This design was run with a modified .lib file in place of the original IHP SG13G2 PDK's. Gate delays, capacitances and power were changed (see the excerpt below), so these are not the results of the original IHP SG13G2. The PDK's .lef, .gds and wire RC files are unchanged.

`src/rtl/lcd_nibble_feeder.sv`:
```
// -----------------------------------------------------------------------------
// lcd_nibble_feeder
//
// Streams one LCD line of 4-bit pixel data out of a byte-wide framebuffer.
// The timing stage announces frames (frame_start), lines (line_start) and
// individual CL2 shifts (shift_tick). For every line this block reads the
// line's bytes in order, splits each one into high nibble then low nibble,
// and presents the current nibble on lcd_d so that each shift_tick consumes
// exactly one nibble.
//
// Parameters
//   NIBBLES : CL2 shifts per line (must be even)
//   LINES   : lines per frame
//   ADDR_W  : framebuffer byte-address width, 2**ADDR_W >= LINES*NIBBLES/2
//
// Ports
//   clk         in   single clock, rising edge
//   rst         in   synchronous active-high reset
//   frame_start in   1-clk pulse, rewinds the line counter to 0
//   line_start  in   1-clk pulse, begins the next line (aborts a busy one)
//   shift_tick  in   1-clk pulse, consumes the nibble currently on lcd_d
//   fb_rd       out  framebuffer read strobe
//   fb_addr     out  framebuffer byte address, valid while fb_rd is high
//   fb_data     in   read data, valid exactly one clk after fb_rd
//   lcd_d       out  current nibble D3..D0 (0 when no real pixel is held)
//   data_valid  out  lcd_d holds a real pixel nibble
//   line_busy   out  a line is in progress
//   underrun    out  sticky: a nibble was consumed before it was available,
//                    or a line was aborted by a new line_start
// -----------------------------------------------------------------------------
module lcd_nibble_feeder #(
   parameter int NIBBLES = 240,
   parameter int LINES   = 32,
   parameter int ADDR_W  = 12
) (
   input  logic              clk,
   input  logic              rst,
   input  logic              frame_start,
   input  logic              line_start,
   input  logic              shift_tick,
   output logic              fb_rd,
   output logic [ADDR_W-1:0] fb_addr,
   input  logic [7:0]        fb_data,
   output logic [3:0]        lcd_d,
   output logic              data_valid,
   output logic              line_busy,
   output logic              underrun
);

   // Bytes per line, and counter widths sized so that NIBBLES-1, NB and
   // LINES-1 are all representable.
   localparam int NB    = NIBBLES / 2;
   localparam int NIB_W = (NIBBLES > 2) ? $clog2(NIBBLES) : 1;
   localparam int BI_W  = $clog2(NB + 1);
   localparam int LI_W  = (LINES > 1) ? $clog2(LINES) : 1;

   typedef enum logic [1:0] {
      IDLE = 2'd0,
      FILL = 2'd1,
      RUN  = 2'd2
   } state_t;

   // ---------------------------------------------------------------------
   // State registers
   // ---------------------------------------------------------------------
   state_t            state_q,      state_d;
   logic [LI_W-1:0]   line_idx_q,   line_idx_d;
   logic [ADDR_W-1:0] base_q,       base_d;
   logic [NIB_W-1:0]  nib_q,        nib_d;      // nibble now presented
   logic [BI_W-1:0]   rd_idx_q,     rd_idx_d;   // next byte to request
   logic [BI_W-1:0]   arr_idx_q,    arr_idx_d;  // byte index of next return
   logic [7:0]        cur_q,        cur_d;      // byte holding nibble nib_q
   logic              cur_vld_q,    cur_vld_d;
   logic [7:0]        pf_q,         pf_d;       // prefetched following byte
   logic              pf_vld_q,     pf_vld_d;
   logic              fb_rd_q,      fb_rd_d;
   logic [ADDR_W-1:0] fb_addr_q,    fb_addr_d;
   logic              ack_q,        ack_d;      // fb_data is valid this clk
   logic [3:0]        lcd_d_q,      lcd_d_d;
   logic              data_valid_q, data_valid_d;
   logic              line_busy_q,  line_busy_d;
   logic              underrun_q,   underrun_d;

   // Working copies inside the next-state logic. Each event of the clk is
   // applied in order: tick first (it frees buffer space and moves the
   // nibble pointer), then the returning byte, then the read decision.
   logic [LI_W-1:0]   li;
   logic [NIB_W-1:0]  n;
   logic [BI_W-1:0]   need_idx;
   logic [7:0]        c;
   logic              c_vld;
   logic [7:0]        p;
   logic              p_vld;
   logic              line_done;

   always_comb begin
      state_d      = state_q;
      line_idx_d   = line_idx_q;
      base_d       = base_q;
      nib_d        = nib_q;
      rd_idx_d     = rd_idx_q;
      arr_idx_d    = arr_idx_q;
      cur_d        = cur_q;
      cur_vld_d    = cur_vld_q;
      pf_d         = pf_q;
      pf_vld_d     = pf_vld_q;
      fb_rd_d      = 1'b0;
      fb_addr_d    = fb_addr_q;
      ack_d        = 1'b0;
      lcd_d_d      = lcd_d_q;
      data_valid_d = data_valid_q;
      underrun_d   = underrun_q;

      // frame_start takes effect before a coincident line_start.
      li        = frame_start ? '0 : line_idx_q;
      n         = nib_q;
      need_idx  = '0;
      c         = cur_q;
      c_vld     = cur_vld_q;
      p         = pf_q;
      p_vld     = pf_vld_q;
      line_done = 1'b0;

      if (frame_start) begin
         line_idx_d = '0;
      end

      if (line_start) begin
         // A new line always wins. Anything still buffered or in flight for
         // the old line is dropped: the ack pipeline is cleared, so a byte
         // returning next clk is never captured.
         if (state_q != IDLE) begin
            underrun_d = 1'b1;
         end
         base_d       = ADDR_W'(li) * ADDR_W'(NB);
         line_idx_d   = (li == LI_W'(LINES - 1)) ? '0 : li + 1'b1;
         state_d      = FILL;
         nib_d        = '0;
         rd_idx_d     = BI_W'(1);
         arr_idx_d    = '0;
         cur_vld_d    = 1'b0;
         pf_vld_d     = 1'b0;
         fb_rd_d      = 1'b1;
         fb_addr_d    = base_d;
         lcd_d_d      = 4'h0;
         data_valid_d = 1'b0;
      end else if (state_q != IDLE) begin
         // --- consume a nibble ---------------------------------------------
         if (shift_tick) begin
            if (!data_valid_q) begin
               underrun_d = 1'b1;
            end
            if (nib_q == NIB_W'(NIBBLES - 1)) begin
               line_done = 1'b1;
            end else begin
               n = nib_q + 1'b1;
               // Leaving a low nibble finishes the byte; the prefetch
               // (if it has arrived) becomes the current byte.
               if (nib_q[0]) begin
                  c     = p;
                  c_vld = p_vld;
                  p_vld = 1'b0;
               end
            end
         end

         if (line_done) begin
            state_d      = IDLE;
            nib_d        = '0;
            cur_vld_d    = 1'b0;
            pf_vld_d     = 1'b0;
            lcd_d_d      = 4'h0;
            data_valid_d = 1'b0;
         end else begin
            // --- accept the returning byte --------------------------------
            // Bytes come back in request order. A byte whose nibbles were
            // already skipped by underrun ticks is simply discarded.
            need_idx = BI_W'(n >> 1);
            if (ack_q) begin
               arr_idx_d = arr_idx_q + 1'b1;
               if (arr_idx_q == need_idx) begin
                  c     = fb_data;
                  c_vld = 1'b1;
               end else if (arr_idx_q > need_idx) begin
                  p     = fb_data;
                  p_vld = 1'b1;
               end
            end

            // --- issue the next read --------------------------------------
            // Only when nothing is in flight after this clk's return and the
            // prefetch slot is free, which bounds buffering to two bytes.
            if (!fb_rd_q && !p_vld && (rd_idx_q < BI_W'(NB))) begin
               fb_rd_d   = 1'b1;
               fb_addr_d = base_q + ADDR_W'(rd_idx_q);
               rd_idx_d  = rd_idx_q + 1'b1;
            end
            ack_d = fb_rd_q;

            if ((state_q == FILL) && c_vld) begin
               state_d = RUN;
            end

            nib_d        = n;
            cur_d        = c;
            cur_vld_d    = c_vld;
            pf_d         = p;
            pf_vld_d     = p_vld;
            lcd_d_d      = c_vld ? (n[0] ? c[3:0] : c[7:4]) : 4'h0;
            data_valid_d = c_vld;
         end
      end

      line_busy_d = (state_d != IDLE);
   end

   // ---------------------------------------------------------------------
   // Registers: state machine, buffers and all outputs
   // ---------------------------------------------------------------------
   always_ff @(posedge clk) begin
      if (rst) begin
         state_q      <= IDLE;
         line_idx_q   <= '0;
         base_q       <= '0;
         nib_q        <= '0;
         rd_idx_q     <= '0;
         arr_idx_q    <= '0;
         cur_q        <= '0;
         cur_vld_q    <= 1'b0;
         pf_q         <= '0;
         pf_vld_q     <= 1'b0;
         fb_rd_q      <= 1'b0;
         fb_addr_q    <= '0;
         ack_q        <= 1'b0;
         lcd_d_q      <= 4'h0;
         data_valid_q <= 1'b0;
         line_busy_q  <= 1'b0;
         underrun_q   <= 1'b0;
      end else begin
         state_q      <= state_d;
         line_idx_q   <= line_idx_d;
         base_q       <= base_d;
         nib_q        <= nib_d;
         rd_idx_q     <= rd_idx_d;
         arr_idx_q    <= arr_idx_d;
         cur_q        <= cur_d;
         cur_vld_q    <= cur_vld_d;
         pf_q         <= pf_d;
         pf_vld_q     <= pf_vld_d;
         fb_rd_q      <= fb_rd_d;
         fb_addr_q    <= fb_addr_d;
         ack_q        <= ack_d;
         lcd_d_q      <= lcd_d_d;
         data_valid_q <= data_valid_d;
         line_busy_q  <= line_busy_d;
         underrun_q   <= underrun_d;
      end
   end

   assign fb_rd      = fb_rd_q;
   assign fb_addr    = fb_addr_q;
   assign lcd_d      = lcd_d_q;
   assign data_valid = data_valid_q;
   assign line_busy  = line_busy_q;
   assign underrun   = underrun_q;

endmodule

```
`config.mk`:
```
export PLATFORM = ihp-sg13g2
export DESIGN_NAME = lcd_nibble_feeder
export DESIGN_NICKNAME = d
export VERILOG_FILES = /design/src/rtl/lcd_nibble_feeder.sv
export SDC_FILE = /design/constraint.sdc
export NUM_CORES = 1
export LEC_CHECK = 0
export BUFFER_PORTS_ARGS = -buffer_cell sg13g2_buf_2
export CAP_MARGIN = 40
export CORE_UTILIZATION = 30
export DETAILED_ROUTE_END_ITERATION = 12
export GPL_ROUTABILITY_DRIVEN = 0
export GPL_TIMING_DRIVEN = 0
export LIB_FILES = /design/modified/sg13g2_stdcell_typ_1p20V_25C.lib
export SLEW_MARGIN = 20
export SYNTH_ARGS = -nofsm -noshare
export SYNTH_HDL_FRONTEND = slang
export SYNTH_SLANG_ARGS = --single-unit
```
`constraint.sdc`:
```
create_clock -name clk -period 1.3 [get_ports clk]
set_input_delay 0.065 -clock clk [delete_from_list [all_inputs] [get_ports clk]]
set_output_delay 0.065 -clock clk [all_outputs]
set_load 0.01 [all_outputs]
```
`ihp-sg13g2_excerpts/config.mk`:
```
# Some lines of ihp-sg13g2/config.mk
# The design's config.mk overrides what is set with ?=.
export DONT_USE_CELLS += \
sg13g2_lgcp_1 \
sg13g2_sighold \
sg13g2_slgcp_1 \
sg13g2_dfrbp_2
export IO_PLACER_V ?= Metal2
export IO_PLACER_H ?= Metal3
export MIN_ROUTING_LAYER    ?= Metal2
export MAX_ROUTING_LAYER    ?= Metal5
```
`ihp-sg13g2_excerpts/tech.lef`:
```
# Some lines of ihp-sg13g2/lef/sg13g2_tech.lef
LAYER Metal2
  TYPE ROUTING ;
  DIRECTION VERTICAL ;
  PITCH 0.48 ;
  WIDTH 0.20 ;
END Metal2
LAYER Metal3
  TYPE ROUTING ;
  DIRECTION HORIZONTAL ;
  PITCH 0.42 ;
  WIDTH 0.20 ;
END Metal3
LAYER Metal4
  TYPE ROUTING ;
  DIRECTION VERTICAL ;
  PITCH 0.48 ;
  WIDTH 0.20 ;
END Metal4
LAYER Metal5
  TYPE ROUTING ;
  DIRECTION HORIZONTAL ;
  PITCH 0.42 ;
  WIDTH 0.20 ;
END Metal5
# Some lines of ihp-sg13g2/lef/sg13g2_stdcell.lef
SITE CoreSite
  CLASS CORE ;
  SIZE 0.48 BY 3.78 ;
END CoreSite
```
`ihp-sg13g2_excerpts/setRC.tcl`:
```
# Some lines of ihp-sg13g2/setRC.tcl
# Resistance in kohm and capacitance in pF, per um of wire. Final timing uses extracted values instead.
set_layer_rc -layer Metal2 -resistance 2.53519E-03 -capacitance 1.69121E-04
set_layer_rc -layer Metal3 -resistance 1.54329E-03 -capacitance 1.82832E-04
set_layer_rc -layer Metal4 -resistance 6.31424E-04 -capacitance 1.66454E-04
set_layer_rc -layer Metal5 -resistance 6.84051E-04 -capacitance 8.57431E-05
set_wire_rc -signal -resistance 2.07259E-03 -capacitance 1.73072E-04
set_wire_rc -clock -resistance 2.48603E-03 -capacitance 1.44812E-04
```
`ihp-sg13g2_excerpts/modified/cells.lib`:
```
/* modified .lib (not the original values) */
/* An excerpt, not the whole library; the values are the modified ones that the flow read. It holds,
   for a selection of cell families, the type with the most instances after synthesis of the first
   run. Some cells of the worst setup path after layout of the first run are included. Delay tables
   are given for some arcs of that path, cut to the rows and columns near its slews and loads. Where
   several tables fit an arc's edges, the slowest sets its delay; tables that set no delay on this
   path are left out. Further tables are examples, with their first few index points only.
   Everything else is left out. */
/* /design/modified/sg13g2_stdcell_typ_1p20V_25C.lib (modified) */
library (sg13g2_stdcell_typ_1p20V_25C) {
  delay_model : table_lookup;
  capacitive_load_unit (1,pf);
  leakage_power_unit : "1pW";
  time_unit : "1ns";
  voltage_unit : "1V";
  nom_voltage : 1.2;
  power_lut_template (POWER_7x7ds1) {
    variable_1 : input_transition_time;
    variable_2 : total_output_net_capacitance;
  }
  lu_table_template (TIMING_DELAY_7x7ds1) {
    variable_1 : input_net_transition;
    variable_2 : total_output_net_capacitance;
  }
  power_lut_template (passive_POWER_7x1ds1) {
    variable_1 : input_transition_time;
  }
  cell (sg13g2_a21oi_1) {
    area : 9.072;
    cell_leakage_power : 218.651;
    pin (Y) {
      direction : "output";
      function : "!((A1*A2)+B1)";
      max_capacitance : 0.3;
      internal_power () {
        related_pin : "B1";
        rise_power (POWER_7x7ds1) {
          index_1 ("0.0186, 0.0966, 0.174");
          index_2 ("0.001, 0.0234");
          values ( \
            "0.00255754, 0.00306783", \
            "0.00248975, 0.00278401", \
            "0.00266538, 0.00269671" \
          );
        }
      }
    }
    pin (A1) {
      direction : "input";
      capacitance : 0.00388796;
    }
    pin (A2) {
      direction : "input";
      capacitance : 0.00393384;
    }
    pin (B1) {
      direction : "input";
      capacitance : 0.00371299;
    }
  }
  cell (sg13g2_a21oi_2) {
    area : 14.5152;
    pin (Y) {
      direction : "output";
      function : "!((A1*A2)+B1)";
      max_capacitance : 0.6;
      timing () {
        related_pin : "A2";
        timing_sense : negative_unate;
        timing_type : combinational;
        cell_rise (TIMING_DELAY_7x7ds1) {
          index_1 ("0.0186, 0.0966");
          index_2 ("0.001, 0.0468");
          values ( \
            "0.0469158, 0.170865", \
            "0.0722647, 0.201348" \
          );
        }
      }
    }
    pin (A1) {
      direction : "input";
      capacitance : 0.00749882;
    }
    pin (A2) {
      direction : "input";
      capacitance : 0.00784356;
    }
    pin (B1) {
      direction : "input";
      capacitance : 0.00727574;
    }
  }
  cell (sg13g2_and2_1) {
    area : 9.072;
    cell_leakage_power : 187.15;
    pin (X) {
      direction : "output";
      function : "(A*B)";
      max_capacitance : 0.3;
      timing () {
        related_pin : "A";
        timing_sense : positive_unate;
        timing_type : combinational;
        cell_rise (TIMING_DELAY_7x7ds1) {
          index_1 ("0.0186, 0.0966");
          index_2 ("0.001, 0.0234, 0.039");
          values ( \
            "0.0397785, 0.0810492, 0.107271", \
            "0.0590923, 0.100947, 0.127123" \
          );
        }
      }
    }
    pin (A) {
      direction : "input";
      capacitance : 0.00350873;
    }
    pin (B) {
      direction : "input";
      capacitance : 0.00349985;
    }
  }
  cell (sg13g2_buf_1) {
    area : 7.2576;
    cell_leakage_power : 234.975;
    pin (X) {
      direction : "output";
      function : "A";
      max_capacitance : 0.3;
    }
    pin (A) {
      direction : "input";
      capacitance : 0.00219549;
    }
  }
  cell (sg13g2_buf_2) {
    area : 9.072;
    pin (X) {
      direction : "output";
      function : "A";
      max_capacitance : 0.6;
      timing () {
        related_pin : "A";
        timing_sense : positive_unate;
        timing_type : combinational;
        cell_fall (TIMING_DELAY_7x7ds1) {
          index_1 ("0.0186, 0.0966");
          index_2 ("0.001, 0.0468");
          values ( \
            "0.0378496, 0.0759922", \
            "0.0603438, 0.0992924" \
          );
        }
      }
    }
    pin (A) {
      direction : "input";
      capacitance : 0.00254068;
    }
  }
  cell (sg13g2_dfrbpq_1) {
    area : 48.9888;
    cell_leakage_power : 1429.44;
    pin (Q) {
      direction : "output";
      function : "IQ";
      max_capacitance : 0.3;
    }
    pin (CLK) {
      direction : "input";
      capacitance : 0.00271429;
      internal_power () {
        rise_power (passive_POWER_7x1ds1) {
          index_1 ("0.0186, 0.0966, 0.174");
          values ( \
            "0.00872697, 0.0084218, 0.00844265" \
          );
        }
      }
    }
    pin (D) {
      direction : "input";
      capacitance : 0.00139123;
    }
    pin (RESET_B) {
      direction : "input";
      capacitance : 0.00498493;
    }
    ff (IQ,IQN) {
      clear : "RESET_B'";
      clocked_on : "CLK";
      next_state : "D";
    }
  }
  cell (sg13g2_dfrbpq_2) {
    area : 50.8032;
    pin (Q) {
      direction : "output";
      function : "IQ";
      max_capacitance : 0.6;
      timing () {
        related_pin : "CLK";
        timing_sense : non_unate;
        timing_type : rising_edge;
        cell_rise (TIMING_DELAY_7x7ds1) {
          index_1 ("0.0186, 0.0966");
          index_2 ("0.001, 0.0468, 0.078");
          values ( \
            "0.137333, 0.196181, 0.231899", \
            "0.168123, 0.226964, 0.262655" \
          );
        }
      }
    }
    pin (CLK) {
      direction : "input";
      capacitance : 0.00272348;
    }
    pin (D) {
      direction : "input";
      capacitance : 0.00139481;
    }
    pin (RESET_B) {
      direction : "input";
      capacitance : 0.00502811;
    }
    ff (IQ,IQN) {
      clear : "RESET_B'";
      clocked_on : "CLK";
      next_state : "D";
    }
  }
  cell (sg13g2_inv_1) {
    area : 5.4432;
    cell_leakage_power : 95.1348;
    pin (Y) {
      direction : "output";
      function : "!(A)";
      max_capacitance : 0.3;
      timing () {
        related_pin : "A";
        timing_sense : negative_unate;
        timing_type : combinational;
        cell_rise (TIMING_DELAY_7x7ds1) {
          index_1 ("0.0186, 0.0966");
          index_2 ("0.001, 0.0234, 0.039");
          values ( \
            "0.0154235, 0.0636727, 0.0961028", \
            "0.0298751, 0.0955342, 0.129256" \
          );
        }
      }
    }
    pin (A) {
      direction : "input";
      capacitance : 0.00395708;
    }
  }
  cell (sg13g2_mux2_1) {
    area : 18.144;
    cell_leakage_power : 475.434;
    pin (X) {
      direction : "output";
      function : "(!S*A0)+(S*A1)";
      max_capacitance : 0.3;
      timing () {
        related_pin : "S";
        timing_sense : negative_unate;
        timing_type : combinational;
        when : "(A0 * !A1)";
        cell_rise (TIMING_DELAY_7x7ds1) {
          index_1 ("0.0186, 0.0966");
          index_2 ("0.001, 0.0234");
          values ( \
            "0.0843603, 0.134907", \
            "0.10867, 0.159293" \
          );
        }
      }
    }
    pin (A0) {
      direction : "input";
      capacitance : 0.00350349;
    }
    pin (A1) {
      direction : "input";
      capacitance : 0.00363461;
    }
    pin (S) {
      direction : "input";
      capacitance : 0.00636339;
    }
  }
  cell (sg13g2_nand2_1) {
    area : 7.2576;
    cell_leakage_power : 173.866;
    pin (Y) {
      direction : "output";
      function : "!(A*B)";
      max_capacitance : 0.3;
      internal_power () {
        related_pin : "B";
        rise_power (POWER_7x7ds1) {
          index_1 ("0.0186, 0.0966");
          index_2 ("0.001, 0.0234, 0.039");
          values ( \
            "0.00170715, 0.00183627, 0.00181467", \
            "0.00157364, 0.00171714, 0.00172169" \
          );
        }
      }
    }
    pin (A) {
      direction : "input";
      capacitance : 0.00401144;
    }
    pin (B) {
      direction : "input";
      capacitance : 0.00413959;
    }
  }
  cell (sg13g2_nand2_2) {
    area : 10.8864;
    pin (Y) {
      direction : "output";
      function : "!(A*B)";
      max_capacitance : 0.6;
      timing () {
        related_pin : "B";
        timing_sense : negative_unate;
        timing_type : combinational;
        cell_fall (TIMING_DELAY_7x7ds1) {
          index_1 ("0.0186, 0.0966");
          index_2 ("0.001, 0.0468");
          values ( \
            "0.029515, 0.117203", \
            "0.0504728, 0.149735" \
          );
        }
      }
    }
    pin (A) {
      direction : "input";
      capacitance : 0.00777235;
    }
    pin (B) {
      direction : "input";
      capacitance : 0.00794125;
    }
  }
  cell (sg13g2_nor2_1) {
    area : 7.2576;
    cell_leakage_power : 234.674;
    pin (Y) {
      direction : "output";
      function : "!(A+B)";
      max_capacitance : 0.3;
      timing () {
        related_pin : "A";
        timing_sense : negative_unate;
        timing_type : combinational;
        cell_rise (TIMING_DELAY_7x7ds1) {
          index_1 ("0.0186, 0.0966");
          index_2 ("0.001, 0.0234, 0.039");
          values ( \
            "0.0260077, 0.107209, 0.162872", \
            "0.0406786, 0.126505, 0.182355" \
          );
        }
      }
    }
    pin (A) {
      direction : "input";
      capacitance : 0.00285824;
    }
    pin (B) {
      direction : "input";
      capacitance : 0.00274392;
    }
  }
  cell (sg13g2_o21ai_1) {
    area : 9.072;
    cell_leakage_power : 353.326;
    pin (Y) {
      direction : "output";
      function : "!((A1+A2)*B1)";
      max_capacitance : 0.3;
      timing () {
        related_pin : "A1";
        timing_sense : negative_unate;
        timing_type : combinational;
        cell_fall (TIMING_DELAY_7x7ds1) {
          index_1 ("0.0186, 0.0966");
          index_2 ("0.001, 0.0234");
          values ( \
            "0.0426353, 0.130073", \
            "0.0673552, 0.162431" \
          );
        }
      }
    }
    pin (A1) {
      direction : "input";
      capacitance : 0.00364127;
    }
    pin (A2) {
      direction : "input";
      capacitance : 0.00360785;
    }
    pin (B1) {
      direction : "input";
      capacitance : 0.0034664;
    }
  }
  cell (sg13g2_or3_1) {
    area : 12.7008;
    cell_leakage_power : 238.969;
    pin (X) {
      direction : "output";
      function : "(A+B+C)";
      max_capacitance : 0.3;
    }
    pin (A) {
      direction : "input";
      capacitance : 0.00241263;
    }
    pin (B) {
      direction : "input";
      capacitance : 0.0023507;
    }
    pin (C) {
      direction : "input";
      capacitance : 0.00223486;
    }
  }
  cell (sg13g2_or4_1) {
    area : 14.5152;
    pin (X) {
      direction : "output";
      function : "(A+B+C+D)";
      max_capacitance : 0.3;
      timing () {
        related_pin : "A";
        timing_sense : positive_unate;
        timing_type : combinational;
        cell_fall (TIMING_DELAY_7x7ds1) {
          index_1 ("0.0186, 0.0966, 0.174");
          index_2 ("0.001, 0.0234");
          values ( \
            "0.180735, 0.265093", \
            "0.206135, 0.290472", \
            "0.224457, 0.309402" \
          );
        }
      }
    }
    pin (A) {
      direction : "input";
      capacitance : 0.0024067;
    }
    pin (B) {
      direction : "input";
      capacitance : 0.00232235;
    }
    pin (C) {
      direction : "input";
      capacitance : 0.00229188;
    }
    pin (D) {
      direction : "input";
      capacitance : 0.00221553;
    }
  }
  cell (sg13g2_tiehi) {
    area : 7.2576;
    cell_leakage_power : 86.5185;
    pin (L_HI) {
      direction : "output";
      function : "1";
    }
  }
  cell (sg13g2_xnor2_1) {
    area : 14.5152;
    cell_leakage_power : 471.336;
    pin (Y) {
      direction : "output";
      function : "!(A^B)";
      max_capacitance : 0.3;
      timing () {
        related_pin : "A";
        timing_sense : non_unate;
        timing_type : combinational;
        cell_rise (TIMING_DELAY_7x7ds1) {
          index_1 ("0.0186, 0.0966");
          index_2 ("0.001, 0.0234");
          values ( \
            "0.0429729, 0.147268", \
            "0.0647309, 0.172681" \
          );
        }
      }
    }
    pin (A) {
      direction : "input";
      capacitance : 0.00758942;
    }
    pin (B) {
      direction : "input";
      capacitance : 0.00686922;
    }
  }
}
```
Results with the modified .lib:
# --- Use of the excerpt's cells after synthesis of the first run ---
synth_cells_by_type:
  columns: ["cell", "n", "area_um2"]
  rows:
  - ["dfrbpq_1", 76, 3723.1]
  - ["nand2_1", 60, 435.5]
  - ["a21oi_1", 46, 417.3]
  - ["nor2_1", 44, 319.3]
  - ["buf_1", 37, 268.5]
  - ["o21ai_1", 31, 281.2]
  - ["xnor2_1", 25, 362.9]
  - ["inv_1", 21, 114.3]
  - ["mux2_1", 20, 362.9]
  - ["and2_1", 17, 154.2]
  - ["or3_1", 7, 88.9]
  - ["buf_2", 4, 36.3]
  - ["or4_1", 2, 29.0]
  - ["a21oi_2", 1, 14.5]
  - ["nand2_2", 1, 10.9]
  - ["tiehi", 1, 7.3]
  - ["types not in the excerpt (21)", 148, 1826.6]
  - ["total", 541, 8452.8]

# --- Slew, load and delay along the final worst setup path of the first run ---
# With extracted wires. A load is pins plus wire; the timer also models wire resistance, so a delay can differ from the table's value at that load.
layout_path_start:
  kind: "reg-to-reg"
  launch_clock_arrival_ns: 0.1734
layout_path_arcs:
  columns: ["cell", "arc", "edges", "input_wire_delay_ns", "in_slew_ns", "load_cap_pF", "cell_delay_ns", "t_out_ns"]
  rows:
  - ["dfrbpq_2", "CLK to Q", "rise to rise", 0.0000, 0.0149, 0.0113, 0.1491, 0.3225]
  - ["buf_8", "A to X", "rise to rise", 0.0000, 0.0303, 0.0500, 0.0498, 0.3724]
  - ["nand4_1", "D to Y", "rise to fall", 0.0006, 0.0230, 0.0055, 0.1057, 0.4788]
  - ["buf_2", "A to X", "fall to fall", 0.0000, 0.0855, 0.0084, 0.0634, 0.5422]
  - ["or2_1", "A to X", "fall to fall", 0.0001, 0.0173, 0.0039, 0.0976, 0.6399]
  - ["buf_2", "A to X", "fall to fall", 0.0000, 0.0295, 0.0234, 0.0596, 0.6995]
  - ["a21oi_2", "A1 to Y", "fall to rise", 0.0001, 0.0296, 0.0065, 0.0576, 0.7573]
  - ["o21ai_1", "A1 to Y", "rise to fall", 0.0001, 0.0548, 0.0080, 0.0826, 0.8399]
  - ["or4_1", "A to X", "fall to fall", 0.0001, 0.0665, 0.0095, 0.2283, 1.0684]
  - ["or2_1", "B to X", "fall to fall", 0.0002, 0.0593, 0.0050, 0.1109, 1.1794]
  - ["buf_4", "A to X", "fall to fall", 0.0000, 0.0324, 0.0247, 0.0529, 1.2324]
  - ["buf_16", "A to X", "fall to fall", 0.0005, 0.0204, 0.0320, 0.0430, 1.2758]
  - ["buf_16", "A to X", "fall to fall", 0.0005, 0.0135, 0.0718, 0.0452, 1.3215]
  - ["buf_8", "A to X", "fall to fall", 0.0010, 0.0176, 0.0070, 0.0401, 1.3626]
  - ["mux2_1", "S to X", "fall to rise", 0.0000, 0.0113, 0.0138, 0.1110, 1.4736]
  - ["nand2_2", "B to Y", "rise to fall", 0.0001, 0.0514, 0.0086, 0.0537, 1.5274]
  - ["a21oi_2", "A2 to Y", "fall to rise", 0.0000, 0.0583, 0.0042, 0.0686, 1.5960]
layout_path_end:
  arrival_ns: 1.5961
  required_ns: 1.3648
  slack_ns: -0.2312

Results with the modified .lib:
==> summary.txt, run 1 <==
Logic synthesis
  • Sequential-to-total area share from yosys stat: 44.05%
  • Post-synth top area share: 44.05%
  • #FFs+latches synth: 76
  • Syn. warnings: 1
  • Mapped Area: around 0.0085 sq mm
  • Yosys cell types: 37
  • Mapped Avg Cell Area: 15.63 sq um
  • Syn Inst Count: about 540
  • Top cells by area, synth: dfrbpq_1 (44%), nand2_1 (5.2%), a21oi_1 (4.9%)
  • Largest area contributor in the netlist: dfrbpq_1

Status
  • Failing checks: max-fanout violations, negative setup slack
  • Status: complete, but fails checks

Global route
  • Largest net degree at the start of global routing: 17
  • Total global routing track utilization: 5.573%
  • Congestion Overflow GR: 0
  • First-pass GRT wire length: 26,470 um
  • Initial antenna violation count: 0
  • Number of global-route vias before repair: approximately 4,100

Critical path
  • Worst path arrival time: 1.60 ns
  • CP required: between 1 and 1.5 ns
  • RR Startpoint: nib_q[1]
  • Worst setup EP type: flop
  • Crit Path Max Fanout: 8
  • Critical path startpoint: nib_q[1]
  • Crit start category: flop
  • Kind of critical path: reg2reg

Detailed routing
  • Via-per-instance ratio: 5.640
  • Per-cell routed wire length: 22.92 um
  • Drt drc: 0
  • ANT nets after route: 0
  • First DRT Iteration DRCs: about 220
  • Drt pass-1 iters: 4
  • WL final: 16,660 um
  • Total number of vias: 4,100

STA
  • RSZ-0062 raised after global routing: yes
  • Endpoints failing hold: 0
  • Final min period: 1.531 ns
  • Slew Viols, Final: 0
  • Final worst-path cycle share: 117.8%
  • Final WS setup: -0.2312 ns
  • Worst Tran Pin Value: 0.3066 ns
  • WHS: 0.03626 ns
  • Max_slew headroom: 87.77%
  • Final Setup Violations: 43
  • Max-fanout violation count: 1
  • F_max: about 0.65 GHz
  • Final setup skew: 0.009895 ns

Clocking
  • Root buffer cell: buf_8
  • H-tree level count: 4
  • Max Root-Sink Buffers: 2
  • Sinks on Clock Net: 76
  • Reg clk slew, reported paths: 0.02 ns
  • Later-pin clock latency in the skew report: 0.17 ns
  • CTS tree: done
  • TritonCTS buffer count: 17
  • Hold_buf cts: 0

Pwr
  • Leak Pwr: 1791 nW
  • Max VDD drop: 0.01313 V
  • PwrDens: 457.0 mW/mm^2

Layout
  • FF/Latch Area: 0.003732 sq mm
  • Filler cells: 1,746
  • # diodes: 0
  • Layout Nets: 738
  • Area grow syn2layout: 29.06%
  • Area of the multi-input gates: approximately 0.0042 sq mm
  • Layout cell share with drive strength beyond 1: 19.39%
  • Fin util: 39.16%
  • Design area: around 0.011 sq mm

Floorplanning
  • I/O pins: 33
  • Number of tapcells: 0
  • Die ar.: 0.04115 sq mm
  • Die Y: 202.9 um
  • Row count: 44
  • Core area: 0.02786 sq mm
  • Chip Width: 202.9 um
  • Starting density of the core: 30.34%

Min path
  • Type of the most critical hold path: in2reg
  • Worst Min Path Start: frame_start

Place
  • Post-placement cell area: 0.009424 sq mm
  • Place WS: -0.5866 ns
  • HPWL Detailed: 11,910 um
  • Port Buf Inserts: 29

Run
  • Total of max-cap violations: 0
==> per-stage QoR <==
step	power [mW]	std cells	setup TNS (ns)
final	4.986	727	-7.696
after global routing	5.157	727	-11.52
after CTS	5.018	716	-5.982
after detailed placement	2.824	666	-19.92
after global placement	2.812	645	-11.97
after floorplan	2.739	616	-1.444
==> layer usage <==
metal	wire length [um]	share of wire (%)	global-route usage (%)	vias to the layer above
Metal5	0	0	0	-
Metal4	567	3.4	0	0
Metal3	6470	39	7.653	88
Metal2	9626	58	15.57	1816
Metal1	-	-	-	2196
==> critical path: stages, from the launching register on <==
cell and delay, ns:
dfrbpq_2 0.15, buf_8 0.05, nand4_1 0.11, buf_2 0.06, or2_1 0.10, buf_2 0.06, a21oi_2 0.06, o21ai_1 0.08
or4_1 0.23, or2_1 0.11, buf_4 0.05, buf_16 0.04, buf_16 0.05, buf_8 0.04, mux2_1 0.11, nand2_2 0.05
a21oi_2 0.07
==> final timing paths <==
path	depth (start not counted)	to	slack [ns]
setup / recovery	16	cur_q[3]	-0.23
hold / removal	2	line_idx_q[3]	0.04
setup reg to reg	16	cur_q[3]	-0.23
hold reg to reg	2	underrun	0.24
==> final cells by class <==
cell class,count,share of cell area (%)
buffer,46,4.840
clock buffer,21,7.201
inverter,21,1.048
multi-input combinational,392,38.43
sequential,76,34.21
tie,76,5.056
timing repair buffer,95,9.213
==> synthesized netlist by cell type (all sizes together) <==
library cell and count:
a21o 10, a21oi 47, a221oi 8, a22oi 13, and2 17, and3 2, and4 3, buf 51
dfrbpq 76, inv 21, mux2 28, nand2 61, nand2b 16, nand3 18, nand3b 5, nand4 11
nor2 45, nor2b 6, nor3 19, nor4 1, o21ai 31, or2 6, or3 7, or4 2
tiehi 1, xnor2 25, xor2 11
==> registers in the layout, indices dropped and copies added (netlist names), 2 cells and up <==
| name | cells |
|---|---|
| pf_q | 8 |
| cur_q | 8 |
| lcd_d | 4 |
| base_q | 9 |
| arr_idx_q | 7 |
| line_idx_q | 5 |
| rd_idx_q | 7 |
| fb_addr | 12 |
| nib_q | 8 |
| state_q | 2 |
==> cell families after synthesis <==
kind of cell,share of synthesized area (%)
compound gates,12.98
xor+xnor,6.182
buf+inv,7.835
flops,44.05
mux,6.182
other cells,0.08586
simple gates,22.69
==> report_power, final <==
part / total [mW] / internal [mW] / switching, mW
Sequential: 2.55 / 2.54 / 0.0127
Combinational: 0.301 / 0.105 / 0.196
Clock: 2.13 / 1.35 / 0.776
Total: 4.99 / 4.00 / 0.985
==> placed cells by master (no fill, tap or decap), types with 6 or more instances in the layout <==
cell type / count
tiehi: 76
mux2_2: 9
inv_1: 21
nand4_1: 11
buf_2: 50
nand2b_1: 16
a22oi_1: 13
buf_8: 10
mux2_1: 19
nand2_1: 46
nor2b_1: 6
o21ai_1: 31
nand3_1: 18
buf_4: 7
xnor2_1: 25
nor2_1: 42
nand2_2: 15
buf_16: 22
a21o_1: 10
nor3_1: 16
or3_1: 7
buf_1: 73
dfrbpq_1: 71
a21oi_1: 35
xor2_1: 11
a221oi_1: 8
and2_1: 15
a21oi_2: 12
==> timing repair <==
item,4_1_cts,5_1_grt
setup endpoints to repair,47,44
cloned,0,0
pin swaps,32,23
hold endpoints to repair,0,0
resized for setup,47,31
setup buffers,33,14
Note: power is estimated with default switching activity, not from simulation.
==> run 2, diff against run 1 <==
Settings changed: CORE_MARGIN set to 35, CTS_BUF_LIST set to sg13g2_buf_8.
Results with the modified .lib:
==> run 2 against run 1 <==
Against the previous run:
- the flow still finishes with violations (max-fanout violations, negative setup slack)
- cell count rose by 2.3%
- sequential share of layout area increased by 0.17 points
- fmax shrank 0.69%
- largest power group unchanged
- highest routed layer is now Metal5
==> summary.txt, run 2 (synthesis gave the netlist of run 1 again) <==
Status
  • Status: complete, but fails checks (unchanged)
  • Failing checks: max-fanout violations, negative setup slack (unchanged)

Clocking
  • Reg clk slew, reported paths: 0.02 ns (about the same)
  • Root buffer cell: buf_8 (unchanged)
  • Max Root-Sink Buffers: 2 (unchanged)
  • Sinks on Clock Net: 76 (unchanged)
  • H-tree level count: 4 (unchanged)
  • Hold_buf cts: 0 (unchanged)
  • CTS tree: done (unchanged)
  • Later-pin clock latency in the skew report: 0.13 ns (was 0.17 ns)
  • TritonCTS buffer count: 17 (unchanged)

Floorplanning
  • I/O pins: 33 (unchanged)
  • Chip Width: 237.9 um (was 202.9 um)
  • Starting density of the core: 31.05% (was 30.34%)
  • Row count: 43 (was 44)
  • Die ar.: 0.05658 sq mm (was 0.04115 sq mm)
  • Core area: 0.02723 sq mm (was 0.02786 sq mm)
  • Number of tapcells: 0 (unchanged)
  • Die Y: 237.9 um (was 202.9 um)

Global route
  • Number of global-route vias before repair: 4,122 (was 4,066)
  • Initial antenna violation count: 0 (unchanged)
  • First-pass GRT wire length: 26,460 um (was 26,470 um)
  • Total global routing track utilization: 4.003% (was 5.573%)
  • Largest net degree at the start of global routing: 17 (unchanged)
  • Congestion Overflow GR: 0 (unchanged)

STA
  • Slew Viols, Final: 0 (unchanged)
  • Max_slew headroom: 85.81% (was 87.77%)
  • Final min period: 1.542 ns (was 1.531 ns)
  • Final setup skew: 0.003128 ns (was 0.009895 ns)
  • Final Setup Violations: 43 (unchanged)
  • Worst Tran Pin Value: 0.3559 ns (was 0.3066 ns)
  • Max-fanout violation count: 1 (unchanged)
  • F_max: 0.6486 GHz (was 0.6531 GHz)
  • Endpoints failing hold: 0 (unchanged)
  • Final WS setup: -0.2418 ns (was -0.2312 ns)
  • RSZ-0062 raised after global routing: yes (unchanged)
  • Final worst-path cycle share: 118.6% (was 117.8%)

Critical path
  • Crit-path cells: buf_8 > buf_16 > nand4_1 > buf_2 > or2_1 > buf_2 > nand3_1 > nand4_1 > or4_1 > buf_2 > nand2_2 > o21ai_1 > buf_4 > buf_8 > buf_16 > buf_8 > mux2_1 > a21o_1 (was buf_8 > nand4_1 > buf_2 > or2_1 > buf_2 > a21oi_2 > o21ai_1 > or4_1 > or2_1 > buf_4 > buf_16 > buf_16 > buf_8 > mux2_1 > nand2_2 > a21oi_2)
  • CP required: 1.33 ns (was 1.36 ns)
  • Crit Path Max Fanout: 8 (unchanged)
  • Worst setup EP type: flop (unchanged)
  • Crit start category: flop (unchanged)
  • Max incr delay on CP: 0.24 ns (was 0.23 ns)
  • Crit-path slowest cell: or4_1 (unchanged)
  • Worst path arrival time: 1.57 ns (was 1.60 ns)
  • Kind of critical path: reg2reg (unchanged)

Layout
  • Fin util: 39.87% (was 39.16%)
  • # diodes: 0 (unchanged)
  • Max FFs per register: 12 (unchanged)
  • Layout Cells excl Fill: 744 (was 727)
  • Filler cells: 1,709 (was 1,746)
  • Layout cell share with drive strength beyond 1: 18.68% (was 19.39%)
  • Layout Nets: 755 (was 738)
  • Commonest non-fill, non-tap cell in the layout: buf_1 (was tiehi)
  • Area grow syn2layout: 28.44% (was 29.06%)
  • Most used cells in the layout excluding fill and tap cells: buf_1 (86), tiehi (76), dfrbpq_1 (71), nand2_1 (49), buf_2 (44) (was tiehi (76), buf_1 (73), dfrbpq_1 (71), buf_2 (50), nand2_1 (46))

Pwr
  • Tot Pwr: 4.207 mW (was 4.986 mW)
  • Leak Pwr: 1729 nW (was 1791 nW)
  • Max VDD drop: 0.009861 V (was 0.01313 V)
  • PwrDens: 387.5 mW/mm^2 (was 457.0 mW/mm^2)

Detailed routing
  • Drt pass-1 iters: 4 (unchanged)
  • Per-cell routed wire length: 23.36 um (was 22.92 um)
  • Total number of vias: 4,212 (was 4,100)
  • First DRT Iteration DRCs: 196 (was 215)
  • ANT nets after route: 0 (unchanged)
  • Via-per-instance ratio: 5.661 (was 5.640)
  • WL final: 17,380 um (was 16,660 um)
  • Drt drc: 0 (unchanged)

Run
  • Total of max-cap violations: 0 (unchanged)

Place
  • HPWL Detailed: 12,590 um (was 11,910 um)
  • DP Cell Count: 666 (unchanged)
  • Port Buf Inserts: 29 (unchanged)

Min path
  • Type of the most critical hold path: in2reg (unchanged)
-- run 2: cell types whose count changed in the layout (fill, tap and decap cells not counted), moves of 3 or more --
cell / delta
buf_1: +13
buf_16: -13
buf_2: -6
buf_4: -3
buf_8: +22
inv_1: +3
nand2_1: +3
nand2_2: -3
-- run 2: cell type report --
class | count | area [sq um] | share of cell area [%]
Multi-Input combinational cell | 392 | 4191 | 38.60
Sequential cell | 76 | 3732 | 34.37
Timing Repair Buffer | 111 | 1270 | 11.70
Buffer | 47 | 573.4 | 5.281
Tie cell | 76 | 551.6 | 5.080
Clock buffer | 17 | 401.0 | 3.693
Inverter | 21 | 116.1 | 1.070
Clock inverter | 4 | 21.77 | 0.2005
-- run 2: repair_timing --
item / 4_1_cts / 5_1_grt
endpoints found under the setup margin: 47 / 45
gates resized for setup: 56 / 41
pin swaps: 38 / 31
setup buffers: 53 / 25
-- run 2: where the power goes --
part	internal (mW)	switching, mW
logic	0.131	0.202
registers	2.54	0.0129
clock network	0.697	0.623
total	3.37	0.838
-- run 2: metrics by stage --
stage               hold slack [ns]  instance area (sq um)  setup TNS (ns)  setup WS [ns]
finish                      0.07664                  10860          -7.804        -0.2418
global route                0.06875                  10860          -11.68        -0.3432
CTS                         0.06455                  10500          -8.017        -0.2381
detailed placement           0.2094                   9424          -20.80        -0.6178
global placement             0.2086                   9272          -11.46        -0.3470
floorplan                    0.1577                   9009          -1.444       -0.07877
-- run 2: final timing paths --
kind	start	endpoint	slack, ns	cells after the start
max	nib_q[1]	fb_addr[8]	-0.24	18
min reg2reg	fb_rd	ack_q	0.22	1
max reg2reg	nib_q[1]	fb_addr[8]	-0.24	18
min	frame_start	line_idx_q[2]	0.08	2
-- run 2: per-layer routing --
metal	wire length, um	vias to the layer above	global-route usage, %
Metal1	-	2226	-
Metal2	10370	1905	10.89
Metal3	6568	79	5.667
Metal4	438	2	0
Metal5	3	-	0
-- run 2: critical path, delay by kind of cell (launching register included) --
kind                   cells  cell delay [ns]
AO/OA/AOI/OAI              2             0.18
buffers and inverters      9             0.45
flip-flops                 1             0.15
multiplexers               1             0.09
AND/OR/NAND/NOR            6             0.57
==> run 3, diff against run 2 <==
Settings changed: BUFFER_PORTS_ARGS -buffer_cell sg13g2_buf_2 to unset, DONT_BUFFER_PORTS set to 1.
Results with the modified .lib:
==> run 3 against run 2 <==
Against the previous run:
- die area is the same
- sequential power about the same
- routed wire length decreased by 0.60%
- combinational power fell by 14%
- non-clock buffer count is 36 lower
- worst hold slack worse by 0.050 ns
- clock power about the same
- cell count shrank 4.8%
- final area decreased by 3.6%
- setup slack improved by 0.013 ns
- the flow still finishes with violations (max-fanout violations, negative setup slack)
==> summary.txt, run 3 (synthesis gave the netlist of run 1 again) <==
Global route
  • First-pass GRT wire length: 27,300 um (was 26,460 um)
  • Metal4 Track Usage GR: 0.007476% (was 0%)
  • Initial antenna violation count: 0 (unchanged)
  • Largest net degree at the start of global routing: 17 (unchanged)
  • Metal3 Use GR: 5.785% (was 5.667%)
  • Number of global-route vias before repair: 4,022 (was 4,122)
  • Metal2 usage: 11.38% (was 10.89%)
  • Total global routing track utilization: 4.145% (was 4.003%)
  • Congestion Overflow GR: 0 (unchanged)
  • Gr busiest metal: Metal2 (unchanged)

Pwr
  • Leak Pwr: 1738 nW (was 1729 nW)
  • Max VDD drop: 0.005091 V (was 0.009861 V)
  • Tot Pwr: 4.186 mW (was 4.207 mW)
  • PwrDens: 400.0 mW/mm^2 (was 387.5 mW/mm^2)

Detailed routing
  • First DRT Iteration DRCs: 181 (was 196)
  • Drt drc: 0 (unchanged)
  • WL final: 17,280 um (was 17,380 um)
  • Per-cell routed wire length: 24.40 um (was 23.36 um)
  • ANT nets after route: 0 (unchanged)
  • Via-per-instance ratio: 5.760 (was 5.661)
  • Drt pass-1 iters: 4 (unchanged)
  • Total number of vias: 4,078 (was 4,212)

Critical path
  • Crit-path slowest cell: or4_1 (unchanged)
  • R2R setup slack: -0.23 ns (was -0.24 ns)
  • Kind of critical path: reg2reg (unchanged)
  • Crit-path cells: buf_8 > xnor2_1 > mux2_1 > a221oi_1 > o21ai_1 > or4_1 > buf_2 > nand2_2 > o21ai_1 > buf_4 > buf_8 > buf_16 > buf_4 > mux2_1 > a21o_1 (was buf_8 > buf_16 > nand4_1 > buf_2 > or2_1 > buf_2 > nand3_1 > nand4_1 > or4_1 > buf_2 > nand2_2 > o21ai_1 > buf_4 > buf_8 > buf_16 > buf_8 > mux2_1 > a21o_1)
  • Worst path arrival time: 1.57 ns (about the same)
  • Worst setup EP type: flop (unchanged)
  • Max incr delay on CP: 0.23 ns (was 0.24 ns)
  • Reg2reg path depth: 15 (was 18)
  • Critical Path Stages: 15 (was 18)
  • CP top delay family: compound AO/OA/AOI/OAI gates (was simple AND/OR/NAND/NOR gates)
  • Crit Path Max Fanout: 7 (was 8)
  • Buffer and inverter count on the worst path: 6 (was 9)
  • CP required: 1.34 ns (was 1.33 ns)
  • Crit start category: flop (unchanged)

Place
  • Post-placement cell area: 0.009161 sq mm (was 0.009424 sq mm)
  • HPWL Detailed: 12,730 um (was 12,590 um)
  • Port Buf Inserts: 0 (was 29)
  • DP Cell Count: 637 (was 666)

Layout
  • Layout Cells excl Fill: 708 (was 744)
  • Most used cells in the layout excluding fill and tap cells: buf_1 (80), tiehi (76), dfrbpq_1 (72), nand2_1 (47), nor2_1 (41) (was buf_1 (86), tiehi (76), dfrbpq_1 (71), nand2_1 (49), buf_2 (44))
  • Layout cell share with drive strength beyond 1: 15.96% (was 18.68%)
  • Layout Nets: 719 (was 755)
  • # diodes: 0 (unchanged)
  • Area grow syn2layout: 23.80% (was 28.44%)
  • Max FFs per register: 12 (unchanged)
  • Design area: 0.01047 sq mm (was 0.01086 sq mm)
  • Commonest non-fill, non-tap cell in the layout: buf_1 (unchanged)

Clocking
  • H-tree level count: 4 (unchanged)
  • TritonCTS buffer count: 17 (unchanged)
  • Sinks on Clock Net: 76 (unchanged)
  • CTS tree: done (unchanged)
  • Root buffer cell: buf_8 (unchanged)
  • Later-pin clock latency in the skew report: 0.13 ns (about the same)
  • Hold_buf cts: 0 (unchanged)
  • Max Root-Sink Buffers: 2 (unchanged)
  • Reg clk slew, reported paths: 0.02 ns (about the same)

Floorplanning
  • I/O pins: 33 (unchanged)
  • Chip Width: 237.9 um (unchanged)
  • Die ar.: 0.05658 sq mm (unchanged)
  • Die Y: 237.9 um (unchanged)
  • Number of tapcells: 0 (unchanged)
  • Row count: 43 (unchanged)
  • Core area: 0.02723 sq mm (unchanged)
  • Starting density of the core: 31.05% (unchanged)

STA
  • Final setup skew: 0.005628 ns (was 0.003128 ns)
  • Final min period: 1.528 ns (was 1.542 ns)
  • Endpoints failing hold: 0 (unchanged)
  • Slew Viols, Final: 0 (unchanged)
  • Final worst-path cycle share: 117.6% (was 118.6%)
  • Final WS setup: -0.2284 ns (was -0.2418 ns)
  • WHS: 0.02689 ns (was 0.07664 ns)
  • Max-fanout violation count: 1 (unchanged)
  • Final Setup Violations: 44 (was 43)
  • Max_slew headroom: 86.67% (was 85.81%)
  • F_max: 0.6543 GHz (was 0.6486 GHz)
  • RSZ-0062 raised after global routing: yes (unchanged)
  • Worst Tran Pin Value: 0.3343 ns (was 0.3559 ns)

Min path
  • Type of the most critical hold path: in2reg (unchanged)
  • Hold path depth: 2 (unchanged)

Status
  • Failing checks: max-fanout violations, negative setup slack (unchanged)
  • Status: complete, but fails checks (unchanged)

Run
  • Total of max-cap violations: 0 (unchanged)
==> run 3: changes by cell type in the layout (fill, tap and decap cells not counted), sizes merged <==
cell	before	now
buf	175	139
==> run 3: layer usage <==
metal | vias to the layer above | wire, um
Metal4 | 0 | 801
Metal2 | 1824 | 10030
Metal1 | 2157 | -
Metal5 | - | 0
Metal3 | 97 | 6445
==> run 3: layout make-up <==
| class | count | area, sq um |
|---|---|---|
| fillers | 1745 | 16760 |
| multi-input cells | 392 | 4208 |
| flip-flops and latches | 76 | 3730 |
| repair buffers | 74 | 854.6 |
| plain buffers | 48 | 582.4 |
| tie cells | 76 | 551.6 |
| clock buffers | 17 | 401.0 |
| inverters | 21 | 116.1 |
| clock inverters | 4 | 21.77 |
==> run 3: final timing paths <==
path / startpoint / endpoint
max reg2reg: nib_q[7] / fb_addr[7]
min reg2reg: cur_q[3] / cur_q[3]
min: fb_data[4] / pf_q[4]
max: nib_q[7] / fb_addr[7]
==> run 3: power by group <==
part	total, mW	switching (mW)	internal, mW
clock network	1.34	0.640	0.697
registers	2.56	0.0200	2.54
logic	0.288	0.183	0.104
==> run 3: what timing repair did <==
| action | CTS | global route |
|---|---|---|
| setup endpoints to repair | 47 | 44 |
| pin swaps | 39 | 28 |
| gates resized for setup | 59 | 39 |
| setup buffers | 54 | 15 |
==> run 3: stage by stage <==
step / util (%) / setup WS, ns / TNS (ns)
after global routing: 38.44 / -0.3036 / -11.41
after detailed placement: 33.64 / -0.5797 / -19.74
after global placement: 33.08 / -0.3483 / -11.37
after floorplan: - / -0.07877 / -1.444
final: 38.44 / -0.2284 / -7.784
after CTS: 37.92 / -0.2027 / -6.761
